The PDK used here is IHP SG13G2 with a modified .lib file: the timing, capacitance and power values were changed, while the .lef, .gds and wire RC files are unchanged. All results below are for the modified .lib, and differ from what the original PDK gives.

<file path="config.mk">
export PLATFORM = ihp-sg13g2
export DESIGN_NAME = exec_sequencer_flat
export DESIGN_NICKNAME = d
export VERILOG_FILES = /design/src/rtl/exec_sequencer_pkg.sv /design/src/rtl/exec_sequencer_if.sv /design/src/rtl/exec_sequencer_alu.sv /design/src/rtl/exec_sequencer.sv /design/src/flat_wrapper.sv
export SDC_FILE = /design/constraint.sdc
export NUM_CORES = 1
export LEC_CHECK = 0
export BUFFER_PORTS_ARGS = -buffer_cell sg13g2_buf_4
export CAP_MARGIN = 5
export CORE_ASPECT_RATIO = 1.2
export CORE_MARGIN = 20
export CORE_UTILIZATION = 49
export DETAILED_ROUTE_END_ITERATION = 7
export GPL_ROUTABILITY_DRIVEN = 1
export LIB_FILES = /design/modified/sg13g2_stdcell_typ_1p20V_25C.lib
export PLACE_DENSITY = 0.73
export SKIP_CTS_REPAIR_TIMING = 1
export SYNTH_ARGS = -nofsm -noshare
export SYNTH_HDL_FRONTEND = slang
export SYNTH_SLANG_ARGS = --single-unit
</file>
<file path="constraint.sdc">
create_clock -name clk -period 2.35 [get_ports clk]
set_clock_uncertainty 0.05 [all_clocks]
set_input_delay 0.235 -clock clk [delete_from_list [all_inputs] [get_ports clk]]
set_output_delay 0.235 -clock clk [all_outputs]
set_load 0.05 [all_outputs]
</file>
<file path="src/rtl/exec_sequencer_pkg.sv">
// Shared types and instruction field positions for the execute sequencer.
// Field offsets are relative to DW so that the layout scales with the datapath:
//   op  = [DW+3:DW+2], rd = [DW+1:DW], imm = [DW-1:0],
//   rs1 = [DW-1:DW-2], rs2 = [DW-3:DW-4].
package exec_seq_pkg;

  typedef enum logic [1:0] {
    IDLE = 2'd0,
    READ = 2'd1,
    EXEC = 2'd2,
    WB   = 2'd3
  } state_t;

  typedef enum logic [1:0] {
    OP_MOVI = 2'b00,
    OP_ADD  = 2'b01,
    OP_AND  = 2'b10,
    OP_MVN  = 2'b11
  } opcode_t;

  localparam int OPW     = 2;
  localparam int REGW    = 2;
  localparam int OP_OFS  = 2;  // op  lsb = DW + OP_OFS
  localparam int RD_OFS  = 0;  // rd  lsb = DW + RD_OFS
  localparam int RS1_OFS = 2;  // rs1 lsb = DW - RS1_OFS
  localparam int RS2_OFS = 4;  // rs2 lsb = DW - RS2_OFS

endpackage

</file>
<file path="src/rtl/exec_sequencer_if.sv">
// Instruction handshake plus register-file port bundle.
// master: the sequencer side; slave: instruction source / register file side.
interface exec_sequencer_if #(parameter int DW = 8);
  logic [DW+3:0] instr;
  logic          instr_valid;
  logic          instr_ready;
  logic          rf_we;
  logic [1:0]    rf_selA;
  logic [1:0]    rf_selB;
  logic [DW-1:0] rf_dataW;
  logic [DW-1:0] rf_dataA;
  logic [DW-1:0] rf_dataB;
  logic          done;
  logic [2:0]    status;

  modport master (
    input  instr, instr_valid, rf_dataA, rf_dataB,
    output instr_ready, rf_we, rf_selA, rf_selB, rf_dataW, done, status
  );

  modport slave (
    output instr, instr_valid, rf_dataA, rf_dataB,
    input  instr_ready, rf_we, rf_selA, rf_selB, rf_dataW, done, status
  );
endinterface

</file>
<file path="src/rtl/exec_sequencer_alu.sv">
// Combinational ALU for the execute sequencer: ADD / AND / MVN plus N, Z, V.
module exec_alu
  import exec_seq_pkg::*;
#(
  parameter int DW = 8
) (
  input  opcode_t       opcode,
  input  logic [DW-1:0] a,
  input  logic [DW-1:0] b,
  output logic [DW-1:0] result,
  output logic          n,
  output logic          z,
  output logic          v
);

  // Result and signed-overflow select; MOVI never reaches the ALU path.
  always_comb begin
    result = '0;
    v      = 1'b0;
    case (opcode)
      OP_ADD: begin
        result = a + b;
        v      = (a[DW-1] == b[DW-1]) && (result[DW-1] != a[DW-1]);
      end
      OP_AND:  result = a & b;
      OP_MVN:  result = ~a;
      default: result = '0;
    endcase
  end

  assign n = result[DW-1];
  assign z = (result == '0);

endmodule

</file>
<file path="src/rtl/exec_sequencer.sv">
// Multicycle execute sequencer driving a 4x8 register file.
// Port-A select doubles as the write address, so it carries rs1 in READ and
// rd otherwise. Optional status flags: define EXEC_SEQUENCER_STATUS_EN.
//
// state | meaning
// IDLE  | ready for an instruction; MOVI loads C directly
// READ  | selA=rs1, selB=rs2; operands captured into A/B
// EXEC  | C <= ALU(A,B); flags updated
// WB    | write C to rd, pulse done
module exec_sequencer
  import exec_seq_pkg::*;
#(
  parameter int DW        = 8,
  parameter int NREG_LOG2 = 2
) (
  input logic             clk,
  input logic             rst,
  exec_sequencer_if.master bus
);

  state_t                 state_q, state_d;
  logic [DW+3:0]          ir_q;
  logic [DW-1:0]          a_q, b_q, c_q;
  opcode_t                ir_op, in_op;
  logic [NREG_LOG2-1:0]   ir_rd, ir_rs1, ir_rs2;
  logic [DW-1:0]          alu_res;
  logic                   alu_n, alu_z, alu_v;
  logic                   ready, we, dn;
  logic [NREG_LOG2-1:0]   sel_a, sel_b;

  assign ir_op  = opcode_t'(ir_q[DW+OP_OFS +: OPW]);
  assign in_op  = opcode_t'(bus.instr[DW+OP_OFS +: OPW]);
  assign ir_rd  = ir_q[DW+RD_OFS +: REGW];
  assign ir_rs1 = ir_q[DW-RS1_OFS +: REGW];
  assign ir_rs2 = ir_q[DW-RS2_OFS +: REGW];

  exec_alu #(.DW(DW)) u_alu (
    .opcode (ir_op),
    .a      (a_q),
    .b      (b_q),
    .result (alu_res),
    .n      (alu_n),
    .z      (alu_z),
    .v      (alu_v)
  );

  // State register.
  always_ff @(posedge clk) begin
    if (rst) state_q <= IDLE;
    else     state_q <= state_d;
  end

  // Next state and state-decoded outputs.
  always_comb begin
    state_d = state_q;
    ready   = 1'b0;
    we      = 1'b0;
    dn      = 1'b0;
    sel_a   = ir_rd;
    sel_b   = ir_rs2;
    case (state_q)
      IDLE: begin
        ready = 1'b1;
        if (bus.instr_valid) state_d = (in_op == OP_MOVI) ? WB : READ;
      end
      READ: begin
        sel_a   = ir_rs1;
        state_d = EXEC;
      end
      EXEC: state_d = WB;
      WB: begin
        we      = 1'b1;
        dn      = 1'b1;
        state_d = IDLE;
      end
      default: state_d = IDLE;
    endcase
  end

  // Instruction, operand and result registers.
  always_ff @(posedge clk) begin
    if (rst) begin
      ir_q <= '0;
      a_q  <= '0;
      b_q  <= '0;
      c_q  <= '0;
    end else begin
      case (state_q)
        IDLE: if (bus.instr_valid) begin
          ir_q <= bus.instr;
          if (in_op == OP_MOVI) c_q <= bus.instr[DW-1:0];
        end
        READ: begin
          a_q <= bus.rf_dataA;
          b_q <= bus.rf_dataB;
        end
        EXEC:    c_q <= alu_res;
        default: ;
      endcase
    end
  end

`ifdef EXEC_SEQUENCER_STATUS_EN
  logic [2:0] status_q;

  // Flags change only on ALU ops, at the end of EXEC.
  always_ff @(posedge clk) begin
    if (rst)                  status_q <= 3'b000;
    else if (state_q == EXEC) status_q <= {alu_n, alu_z, alu_v};
  end

  assign bus.status = status_q;
`else
  wire unused_flags = ^{alu_n, alu_z, alu_v};
  assign bus.status = 3'b000;
`endif

  assign bus.instr_ready = ready;
  assign bus.rf_we       = we;
  assign bus.done        = dn;
  assign bus.rf_selA     = sel_a;
  assign bus.rf_selB     = sel_b;
  assign bus.rf_dataW    = c_q;

endmodule

</file>
<file path="src/flat_wrapper.sv">
// flat-port wrapper written by rule: the top's interface ports become plain ports
module exec_sequencer_flat import exec_seq_pkg::*;
#(
  parameter int DW        = 8,
  parameter int NREG_LOG2 = 2
)
  (clk, rst, bus_instr, bus_instr_valid, bus_rf_dataA, bus_rf_dataB, bus_instr_ready, bus_rf_we, bus_rf_selA, bus_rf_selB, bus_rf_dataW, bus_done, bus_status);
  exec_sequencer_if #(.DW(DW)) bus_i ();
  input logic clk;
  input logic rst;
  input wire logic [$bits(bus_i.instr)-1:0] bus_instr;
  input wire logic [$bits(bus_i.instr_valid)-1:0] bus_instr_valid;
  input wire logic [$bits(bus_i.rf_dataA)-1:0] bus_rf_dataA;
  input wire logic [$bits(bus_i.rf_dataB)-1:0] bus_rf_dataB;
  output wire logic [$bits(bus_i.instr_ready)-1:0] bus_instr_ready;
  output wire logic [$bits(bus_i.rf_we)-1:0] bus_rf_we;
  output wire logic [$bits(bus_i.rf_selA)-1:0] bus_rf_selA;
  output wire logic [$bits(bus_i.rf_selB)-1:0] bus_rf_selB;
  output wire logic [$bits(bus_i.rf_dataW)-1:0] bus_rf_dataW;
  output wire logic [$bits(bus_i.done)-1:0] bus_done;
  output wire logic [$bits(bus_i.status)-1:0] bus_status;
  assign bus_i.instr = bus_instr;
  assign bus_i.instr_valid = bus_instr_valid;
  assign bus_i.rf_dataA = bus_rf_dataA;
  assign bus_i.rf_dataB = bus_rf_dataB;
  assign bus_instr_ready = bus_i.instr_ready;
  assign bus_rf_we = bus_i.rf_we;
  assign bus_rf_selA = bus_i.rf_selA;
  assign bus_rf_selB = bus_i.rf_selB;
  assign bus_rf_dataW = bus_i.rf_dataW;
  assign bus_done = bus_i.done;
  assign bus_status = bus_i.status;
  exec_sequencer #(.DW(DW), .NREG_LOG2(NREG_LOG2)) u_core (.clk(clk), .rst(rst), .bus(bus_i));
endmodule
</file>
<file path="ihp-sg13g2_excerpts/config.mk">
# Excerpt of ihp-sg13g2/config.mk
# The design's config.mk overrides what is set with ?=.
export DONT_USE_CELLS += \
sg13g2_lgcp_1 \
sg13g2_sighold \
sg13g2_slgcp_1 \
sg13g2_dfrbp_2
export CORE_MARGIN ?= 17.5
export PLACE_DENSITY ?= 0.65
export MIN_ROUTING_LAYER    ?= Metal2
export MAX_ROUTING_LAYER    ?= Metal5
</file>
<file path="ihp-sg13g2_excerpts/tech.lef">
# Excerpt of ihp-sg13g2/lef/sg13g2_tech.lef
LAYER Metal1
  TYPE ROUTING ;
  DIRECTION HORIZONTAL ;
  PITCH 0.42 ;
  WIDTH 0.16 ;
END Metal1
LAYER Metal2
  TYPE ROUTING ;
  DIRECTION VERTICAL ;
  PITCH 0.48 ;
  WIDTH 0.20 ;
END Metal2
LAYER Metal3
  TYPE ROUTING ;
  DIRECTION HORIZONTAL ;
  PITCH 0.42 ;
  WIDTH 0.20 ;
END Metal3
LAYER Metal4
  TYPE ROUTING ;
  DIRECTION VERTICAL ;
  PITCH 0.48 ;
  WIDTH 0.20 ;
END Metal4
LAYER Metal5
  TYPE ROUTING ;
  DIRECTION HORIZONTAL ;
  PITCH 0.42 ;
  WIDTH 0.20 ;
END Metal5
# Excerpt of ihp-sg13g2/lef/sg13g2_stdcell.lef
SITE CoreSite
  CLASS CORE ;
  SIZE 0.48 BY 3.78 ;
END CoreSite
</file>
<file path="ihp-sg13g2_excerpts/setRC.tcl">
# Excerpt of ihp-sg13g2/setRC.tcl
# kohm/um and pF/um, for estimates until the routed wires are extracted.
set_layer_rc -layer Metal2 -resistance 2.53519E-03 -capacitance 1.69121E-04
set_layer_rc -layer Metal3 -resistance 1.54329E-03 -capacitance 1.82832E-04
set_layer_rc -layer Metal4 -resistance 6.31424E-04 -capacitance 1.66454E-04
set_layer_rc -layer Metal5 -resistance 6.84051E-04 -capacitance 8.57431E-05
set_wire_rc -signal -resistance 2.07259E-03 -capacitance 1.73072E-04
set_wire_rc -clock -resistance 2.48603E-03 -capacitance 1.44812E-04
</file>
<file path="ihp-sg13g2_excerpts/modified/cells.lib">
/* modified .lib (not the original values) */
/* An excerpt, not the whole library; the values are the modified ones that the flow read. Cells:
   for some kinds of gate, the type with the most total area after synthesis. Some cells of the
   worst setup path after layout are included. Delay tables are given for some arcs of that path,
   cut to the rows and columns near its slews and loads. Where several tables fit an arc's edges,
   the slowest sets its delay; tables that set no delay on this path are left out. Further tables
   are examples, with their first few index points only. Other cells, attributes and tables are
   omitted. */
/* /design/modified/sg13g2_stdcell_typ_1p20V_25C.lib (modified) */
library (sg13g2_stdcell_typ_1p20V_25C) {
  delay_model : table_lookup;
  capacitive_load_unit (1,pf);
  leakage_power_unit : "1pW";
  time_unit : "1ns";
  voltage_unit : "1V";
  input_threshold_pct_fall : 50;
  input_threshold_pct_rise : 50;
  nom_voltage : 1.2;
  output_threshold_pct_fall : 50;
  output_threshold_pct_rise : 50;
  slew_lower_threshold_pct_fall : 20;
  slew_lower_threshold_pct_rise : 20;
  slew_upper_threshold_pct_fall : 80;
  slew_upper_threshold_pct_rise : 80;
  power_lut_template (POWER_7x7ds1) {
    variable_1 : input_transition_time;
    variable_2 : total_output_net_capacitance;
  }
  lu_table_template (TIMING_DELAY_7x7ds1) {
    variable_1 : input_net_transition;
    variable_2 : total_output_net_capacitance;
  }
  power_lut_template (passive_POWER_7x1ds1) {
    variable_1 : input_transition_time;
  }
  cell (sg13g2_a21oi_1) {
    area : 9.072;
    cell_leakage_power : 91.5816;
    pin (Y) {
      direction : "output";
      function : "!((A1*A2)+B1)";
      max_capacitance : 0.3;
      internal_power () {
        related_pin : "B1";
        rise_power (POWER_7x7ds1) {
          index_1 ("0.0186, 0.0966");
          index_2 ("0.001, 0.0234, 0.039");
          values ( \
            "0.0014772, 0.00177194, 0.00174475", \
            "0.00143805, 0.00160801, 0.00163964" \
          );
        }
      }
    }
    pin (A1) {
      direction : "input";
      capacitance : 0.00232072;
    }
    pin (A2) {
      direction : "input";
      capacitance : 0.00234811;
    }
    pin (B1) {
      direction : "input";
      capacitance : 0.00221628;
    }
  }
  cell (sg13g2_a221oi_1) {
    area : 14.5152;
    pin (Y) {
      direction : "output";
      function : "!((A1*A2)+(B1*B2)+C1)";
      max_capacitance : 0.3;
      timing () {
        related_pin : "B1";
        timing_sense : negative_unate;
        timing_type : combinational;
        when : "(A1 * !A2 * B2 * !C1)";
        cell_rise (TIMING_DELAY_7x7ds1) {
          index_1 ("0.0186, 0.0966, 0.174");
          index_2 ("0.001, 0.0234");
          values ( \
            "0.0925725, 0.287345", \
            "0.118442, 0.316171", \
            "0.137338, 0.341359" \
          );
        }
      }
    }
    pin (A1) {
      direction : "input";
      capacitance : 0.00228424;
    }
    pin (A2) {
      direction : "input";
      capacitance : 0.0023119;
    }
    pin (B1) {
      direction : "input";
      capacitance : 0.00225189;
    }
    pin (B2) {
      direction : "input";
      capacitance : 0.00232585;
    }
    pin (C1) {
      direction : "input";
      capacitance : 0.00219904;
    }
  }
  cell (sg13g2_and2_1) {
    area : 9.072;
    cell_leakage_power : 138.986;
    pin (X) {
      direction : "output";
      function : "(A*B)";
      max_capacitance : 0.3;
      timing () {
        related_pin : "A";
        timing_sense : positive_unate;
        timing_type : combinational;
        cell_rise (TIMING_DELAY_7x7ds1) {
          index_1 ("0.0186, 0.0966");
          index_2 ("0.001, 0.0234, 0.039");
          values ( \
            "0.0742532, 0.151292, 0.200239", \
            "0.110306, 0.188434, 0.237297" \
          );
        }
      }
    }
    pin (A) {
      direction : "input";
      capacitance : 0.00170352;
    }
    pin (B) {
      direction : "input";
      capacitance : 0.0016992;
    }
  }
  cell (sg13g2_buf_1) {
    area : 7.2576;
    cell_leakage_power : 112.523;
    pin (X) {
      direction : "output";
      function : "A";
      max_capacitance : 0.3;
      timing () {
        related_pin : "A";
        timing_sense : positive_unate;
        timing_type : combinational;
        cell_rise (TIMING_DELAY_7x7ds1) {
          index_1 ("0.0186, 0.0966, 0.174");
          index_2 ("0.001, 0.0234, 0.039");
          values ( \
            "0.0715693, 0.166054, 0.228803", \
            "0.119483, 0.214888, 0.27774", \
            "0.149455, 0.245922, 0.308654" \
          );
        }
      }
    }
    pin (A) {
      direction : "input";
      capacitance : 0.00205968;
    }
  }
  cell (sg13g2_dfrbpq_1) {
    area : 48.9888;
    cell_leakage_power : 612.619;
    pin (Q) {
      direction : "output";
      function : "IQ";
      max_capacitance : 0.3;
      timing () {
        related_pin : "CLK";
        timing_sense : non_unate;
        timing_type : rising_edge;
        cell_rise (TIMING_DELAY_7x7ds1) {
          index_1 ("0.0186, 0.0966, 0.174");
          index_2 ("0.001, 0.0234, 0.039");
          values ( \
            "0.212584, 0.301316, 0.360226", \
            "0.263681, 0.353195, 0.412262", \
            "0.298591, 0.38794, 0.446993" \
          );
        }
      }
    }
    pin (CLK) {
      direction : "input";
      capacitance : 0.00240962;
      internal_power () {
        rise_power (passive_POWER_7x1ds1) {
          index_1 ("0.0186, 0.0966");
          values ( \
            "0.00850604, 0.00820859" \
          );
        }
      }
    }
    pin (D) {
      direction : "input";
      capacitance : 0.00123507;
    }
    pin (RESET_B) {
      direction : "input";
      capacitance : 0.00442539;
    }
    ff (IQ,IQN) {
      clear : "RESET_B'";
      clocked_on : "CLK";
      next_state : "D";
    }
  }
  cell (sg13g2_inv_1) {
    area : 5.4432;
    cell_leakage_power : 75.6038;
    pin (Y) {
      direction : "output";
      function : "!(A)";
      max_capacitance : 0.3;
      timing () {
        related_pin : "A";
        timing_sense : negative_unate;
        timing_type : combinational;
        cell_rise (TIMING_DELAY_7x7ds1) {
          index_1 ("0.0186, 0.0966, 0.174");
          index_2 ("0.001, 0.0234, 0.039");
          values ( \
            "0.0228268, 0.0942356, 0.142232", \
            "0.0442151, 0.141391, 0.1913", \
            "0.0548998, 0.178743, 0.234473" \
          );
        }
      }
    }
    pin (A) {
      direction : "input";
      capacitance : 0.00217926;
    }
  }
  cell (sg13g2_mux2_1) {
    area : 18.144;
    cell_leakage_power : 229.095;
    pin (X) {
      direction : "output";
      function : "(!S*A0)+(S*A1)";
      max_capacitance : 0.3;
      timing () {
        related_pin : "A0";
        timing_sense : positive_unate;
        timing_type : combinational;
        cell_rise (TIMING_DELAY_7x7ds1) {
          index_1 ("0.0186, 0.0966");
          index_2 ("0.001, 0.0234");
          values ( \
            "0.0964255, 0.182619", \
            "0.13977, 0.226369" \
          );
        }
      }
    }
    pin (A0) {
      direction : "input";
      capacitance : 0.00247469;
    }
    pin (A1) {
      direction : "input";
      capacitance : 0.0025673;
    }
    pin (S) {
      direction : "input";
      capacitance : 0.00449478;
    }
  }
  cell (sg13g2_nand2_1) {
    area : 7.2576;
    cell_leakage_power : 75.5584;
    pin (Y) {
      direction : "output";
      function : "!(A*B)";
      max_capacitance : 0.3;
      timing () {
        related_pin : "A";
        timing_sense : negative_unate;
        timing_type : combinational;
        cell_rise (TIMING_DELAY_7x7ds1) {
          index_1 ("0.0186, 0.0966");
          index_2 ("0.001, 0.0234, 0.039");
          values ( \
            "0.0233995, 0.0894661, 0.133999", \
            "0.0450168, 0.133398, 0.17952" \
          );
        }
      }
      internal_power () {
        related_pin : "B";
        rise_power (POWER_7x7ds1) {
          index_1 ("0.0186, 0.0966");
          index_2 ("0.001, 0.0234, 0.039");
          values ( \
            "0.00197569, 0.00212513, 0.00210013", \
            "0.00182118, 0.00198725, 0.00199251" \
          );
        }
      }
    }
    pin (A) {
      direction : "input";
      capacitance : 0.00239532;
    }
    pin (B) {
      direction : "input";
      capacitance : 0.00247184;
    }
  }
  cell (sg13g2_nor2_1) {
    area : 7.2576;
    cell_leakage_power : 125.214;
    pin (Y) {
      direction : "output";
      function : "!(A+B)";
      max_capacitance : 0.3;
      timing () {
        related_pin : "A";
        timing_sense : negative_unate;
        timing_type : combinational;
        cell_rise (TIMING_DELAY_7x7ds1) {
          index_1 ("0.0186, 0.0966");
          index_2 ("0.001, 0.0234, 0.039");
          values ( \
            "0.0755062, 0.311251, 0.472853", \
            "0.118099, 0.367272, 0.529418" \
          );
        }
      }
    }
    pin (A) {
      direction : "input";
      capacitance : 0.00297987;
    }
    pin (B) {
      direction : "input";
      capacitance : 0.00286068;
    }
  }
  cell (sg13g2_o21ai_1) {
    area : 9.072;
    cell_leakage_power : 110.177;
    pin (Y) {
      direction : "output";
      function : "!((A1+A2)*B1)";
      max_capacitance : 0.3;
      timing () {
        related_pin : "B1";
        timing_sense : negative_unate;
        timing_type : combinational;
        when : "(!A1 * A2)";
        cell_fall (TIMING_DELAY_7x7ds1) {
          index_1 ("0.0186, 0.0966");
          index_2 ("0.001, 0.0234");
          values ( \
            "0.0512946, 0.210707", \
            "0.0862154, 0.27704" \
          );
        }
      }
    }
    pin (A1) {
      direction : "input";
      capacitance : 0.00286582;
    }
    pin (A2) {
      direction : "input";
      capacitance : 0.00283951;
    }
    pin (B1) {
      direction : "input";
      capacitance : 0.00272819;
    }
  }
  cell (sg13g2_or2_1) {
    area : 9.072;
    cell_leakage_power : 143.619;
    pin (X) {
      direction : "output";
      function : "(A+B)";
      max_capacitance : 0.3;
    }
    pin (A) {
      direction : "input";
      capacitance : 0.0017775;
    }
    pin (B) {
      direction : "input";
      capacitance : 0.00165393;
    }
  }
  cell (sg13g2_or3_1) {
    area : 12.7008;
    pin (X) {
      direction : "output";
      function : "(A+B+C)";
      max_capacitance : 0.3;
      timing () {
        related_pin : "A";
        timing_sense : positive_unate;
        timing_type : combinational;
        cell_fall (TIMING_DELAY_7x7ds1) {
          index_1 ("0.0966, 0.174, 0.3294");
          index_2 ("0.001, 0.0234, 0.039");
          values ( \
            "0.271954, 0.399622, 0.464613", \
            "0.304006, 0.433685, 0.498743", \
            "0.351257, 0.486418, 0.552257" \
          );
        }
      }
    }
    pin (A) {
      direction : "input";
      capacitance : 0.00186785;
    }
    pin (B) {
      direction : "input";
      capacitance : 0.00181989;
    }
    pin (C) {
      direction : "input";
      capacitance : 0.00173022;
    }
  }
  cell (sg13g2_tiehi) {
    area : 7.2576;
    cell_leakage_power : 93.4864;
    pin (L_HI) {
      direction : "output";
      function : "1";
    }
  }
  cell (sg13g2_xnor2_1) {
    area : 14.5152;
    cell_leakage_power : 303.837;
    pin (Y) {
      direction : "output";
      function : "!(A^B)";
      max_capacitance : 0.3;
      timing () {
        related_pin : "A";
        timing_sense : positive_unate;
        timing_type : combinational;
        when : "B";
        cell_fall (TIMING_DELAY_7x7ds1) {
          index_1 ("0.0966, 0.174, 0.3294, 0.6408");
          index_2 ("0.001, 0.0234");
          values ( \
            "0.130215, 0.248507", \
            "0.158812, 0.277687", \
            "0.199884, 0.320082", \
            "0.256793, 0.380933" \
          );
        }
      }
    }
    pin (A) {
      direction : "input";
      capacitance : 0.00410391;
    }
    pin (B) {
      direction : "input";
      capacitance : 0.00371447;
    }
  }
}
</file>
# results with the modified .lib
# The excerpt's cells in the synthesized netlist
# synth_cells_by_type
cell	n	total_area_um2
dfrbpq_1	34	1665.6
nand2_1	58	420.9
a21oi_1	38	344.7
o21ai_1	16	145.2
buf_1	18	130.6
a221oi_1	8	116.1
nor2_1	14	101.6
xnor2_1	7	101.6
mux2_1	5	90.7
and2_1	8	72.6
inv_1	7	38.1
or2_1	2	18.1
or3_1	1	12.7
tiehi	1	7.3
types not in the excerpt (16)	51	520.7
total	268	3786.6

# Slew, load and delay along the final worst setup path
# Loads are pin plus wire capacitance. Wire resistance can move a delay away from a plain table lookup.
# layout_path_start
path_kind	register -> register
launch_clk_at_ns	0.3303
# layout_path_arcs
cell	pins	edges	wire_delay_in_ns	input_transition_ns	output_load_pF	arc_delay_ns
dfrbpq_1	CLK -> Q	rise -> rise	0.0000	0.0602	0.0300	0.3540
a22oi_1	B2 -> Y	rise -> fall	0.0001	0.1731	0.0097	0.1217
or3_1	A -> X	fall -> fall	0.0001	0.1009	0.0032	0.2861
a221oi_1	B1 -> Y	fall -> rise	0.0000	0.0591	0.0149	0.2277
a21o_1	A2 -> X	rise -> rise	0.0002	0.2362	0.0033	0.1593
o21ai_1	B1 -> Y	rise -> fall	0.0000	0.0321	0.0160	0.1672
xnor2_1	A -> Y	fall -> fall	0.0003	0.2154	0.0040	0.1855
o21ai_1	A1 -> Y	fall -> rise	0.0000	0.0926	0.0042	0.1960
# layout_path_end
t_arrival_ns	2.0286
required_time_ns	2.4266
setup_slack_ns	0.3980

# results with the modified .lib
==> reports/metrics.cfg <==
[setup_path]
setup.worst_path.end_class=flop
slowest_stage=dfrbpq_1
reg2reg_from=u_core.a_q[1]
worstRegToRegCells=7
cp-startpoint=u_core.a_q[1]
worstPathRequired_ns=2.43
critPathMaxStageDelay_ns=0.35
worstSetupPathType=reg -> reg
cpMostUsedCell=o21ai_1
cp.arrival_ns=2.03
start_kind=flop
cp.depth=7
timing.rr.end=u_core.bus.rf_dataW[6]
path_cells=a22oi_1, or3_1, a221oi_1, a21o_1, o21ai_1, xnor2_1, o21ai_1
worstSetupEndpoint=u_core.bus.rf_dataW[6]
crit_fanout=8
rrSetupSlack_ns=0.40
worst-path-buf-inv=0
cp_top_family=compound AO/OA/AOI/OAI gates

[timing]
rsz0062_at_grt=false
worst_slack_ns=0.398
finalCriticalPeriod_ns=1.95
fin_crit_sh_pct=83.1
worstMarginPinSlew_ns=0.479
maxSlewHeadroom_pct=80.9
drv_fanout=0
hold_viol=0
tns_ns=0
finalMaxSlewViolations=0
whs_ns=0.0480
fmax_mhz=512
setup_viol=0

[synthesis]
yosysMostFrequentCell=nand2_1
syn_inst=268
postSynthAreaPerCell_sq_um=14.1
yosysUniqueCellTypes=30
yosys_warnings=1
synth-main-ff-cell=dfrbpq_1
synthTopCellsByArea=dfrbpq_1 44%, nand2_1 11%, a21oi_1 9.1%
synth-seq-cells=34
ys_seq_area_share_pct=44.0
yosysTopAreaCell=dfrbpq_1
synth_common_cells=58 x nand2_1, 38 x a21oi_1, 34 x dfrbpq_1
syn_area_sq_um=3790
yosysTopAreaCellShare_pct=44.0

[global_routing]
antenna_found_initial=0
grt_pass1_wl_microns=11500
overflow=0
grt_max_degree=9
globalRouteTotalUtil_pct=6.47
grt_pass1_vias=1930

[floorplan]
initial_core_util_pct=52.4
die_w_microns=120
num_io_pins=49
die_h_microns=136
dieArea_sq_um=16400
design.core.area_sq_um=7230
nWellTaps=0
num_rows=24

[routing]
drt_pre_antenna_iters=4
wire_per_inst_microns=20.2
postRouteAntennaNets=0
num_vias=1910
drt_iter0_markers=106
drcViolationCount=0
via_per_inst=5.35
wl_microns=7190

[final_layout]
multi_input_area_sq_um=1910
drive_gt1_share_pct=18.8
syn_to_final_growth_pct=27.5
register_area_sq_um=1670
final_nets=384
antennaDiodeCount=0
fillerInstances=375

[clocking]
clockBufferDepth=2
tritoncts=built
cts_max_level=3
clock_latency_ns=0.33
cts-buffers-inserted=9
clock-sinks=34
cts_root_buffer=buf_4
clkTransAtPathRegs_ns=0.06

[power]
peakVddDrop_mv=3.13
power_density_nw_per_um2=248
p_leak_nw=249

[place]
gp_congestion=0.490
dpl.hpwl_microns=5850
io_buffers=45
pre_cts_ws_ns=0.413

[min_path]
hold_class=in -> reg

[flow_run]
maxCapViolations=0

[run_status]
status=finished clean

==> report_power, final <==
part | switching, mW | total [mW] | internal [mW]
Clock | 0.132 | 0.325 | 0.193
Combinational | 0.120 | 0.210 | 0.0904
Sequential | 0.0216 | 0.661 | 0.639
==> how the worst min path moves through the flow <==
stage	start	to	slack, ns	cells after the start
final	bus_rf_dataA[3]	u_core.a_q[3]	0.05	3
after global placement	u_core.ir_q[7]	u_core.ir_q[7]	0.31	2
after floorplan	u_core.ir_q[4]	u_core.ir_q[4]	0.29	2
after global routing	bus_rf_dataB[0]	u_core.b_q[0]	0.01	3
after CTS	bus_rf_dataA[3]	u_core.a_q[3]	0.03	3
after detailed placement	u_core.ir_q[7]	u_core.ir_q[7]	0.31	2
==> worst min-delay path: stages <==
cell     delay, ns
buf_4         0.08
nand2_1       0.03
a21oi_1       0.04
==> metal layers <==
metal	global-route usage (%)	vias up	wire, microns
Metal5	0	-	0
Metal4	0	0	74
Metal3	9.49	16	2990
Metal2	17.5	826	4130
Metal1	-	1068	-
==> state kept, by name, indices dropped and copies added, names as in the netlist <==
register             count
u_core.bus.rf_dataW      8
u_core.a_q               8
u_core.state_q           2
u_core.ir_q              8
u_core.b_q               8
==> logic make-up after synthesis <==
kind of cell / count (synthesis) / share of synthesized area, %
compound gates: 68 / 17.9
xor+xnor: 7 / 2.68
buf+inv: 28 / 5.27
flops: 34 / 44.0
mux: 5 / 2.40
other cells: 2 / 0.383
simple gates: 124 / 27.4
==> final cells by class <==
type	count	share of cell area, %
tie	37	5.56
timing repair buffer	59	15.7
inverter	8	0.939
multi-input combinational	204	39.5
sequential	34	34.5
clock buffer	15	3.83
==> layout by cell type, fill, tap and decap left out <==
cell       n
nand2_1   58
buf_4     54
a21oi_1   38
dfrbpq_1  34
tiehi     34
o21ai_1   16
nor2_1    14
buf_1     13
nand2b_1  10
nand3_1   10
and2_1     8
a221oi_1   8
inv_1      7
xnor2_1    7
buf_2      7
nor2b_1    6
mux2_1     5
nor3_1     5
a21o_1     4
nor2_2     3
and3_1     3
tielo      3
a22oi_1    2
or2_1      2
or3_1      1
inv_2      1
or2_2      1
and4_1     1
nor4_2     1
nand4_1    1
==> through the flow <==
stage	util [%]	instance area [sq um]	power, mW	instances
finish	66.8	4830	1.20	357
global route	66.8	4830	1.25	357
CTS	66.8	4830	1.21	357
detailed placement	64.2	4640	0.881	342
global placement	64.2	4640	0.878	342
floorplan	-	4040	0.797	303
No activity file was read; power rests on OpenSTA's default activity.
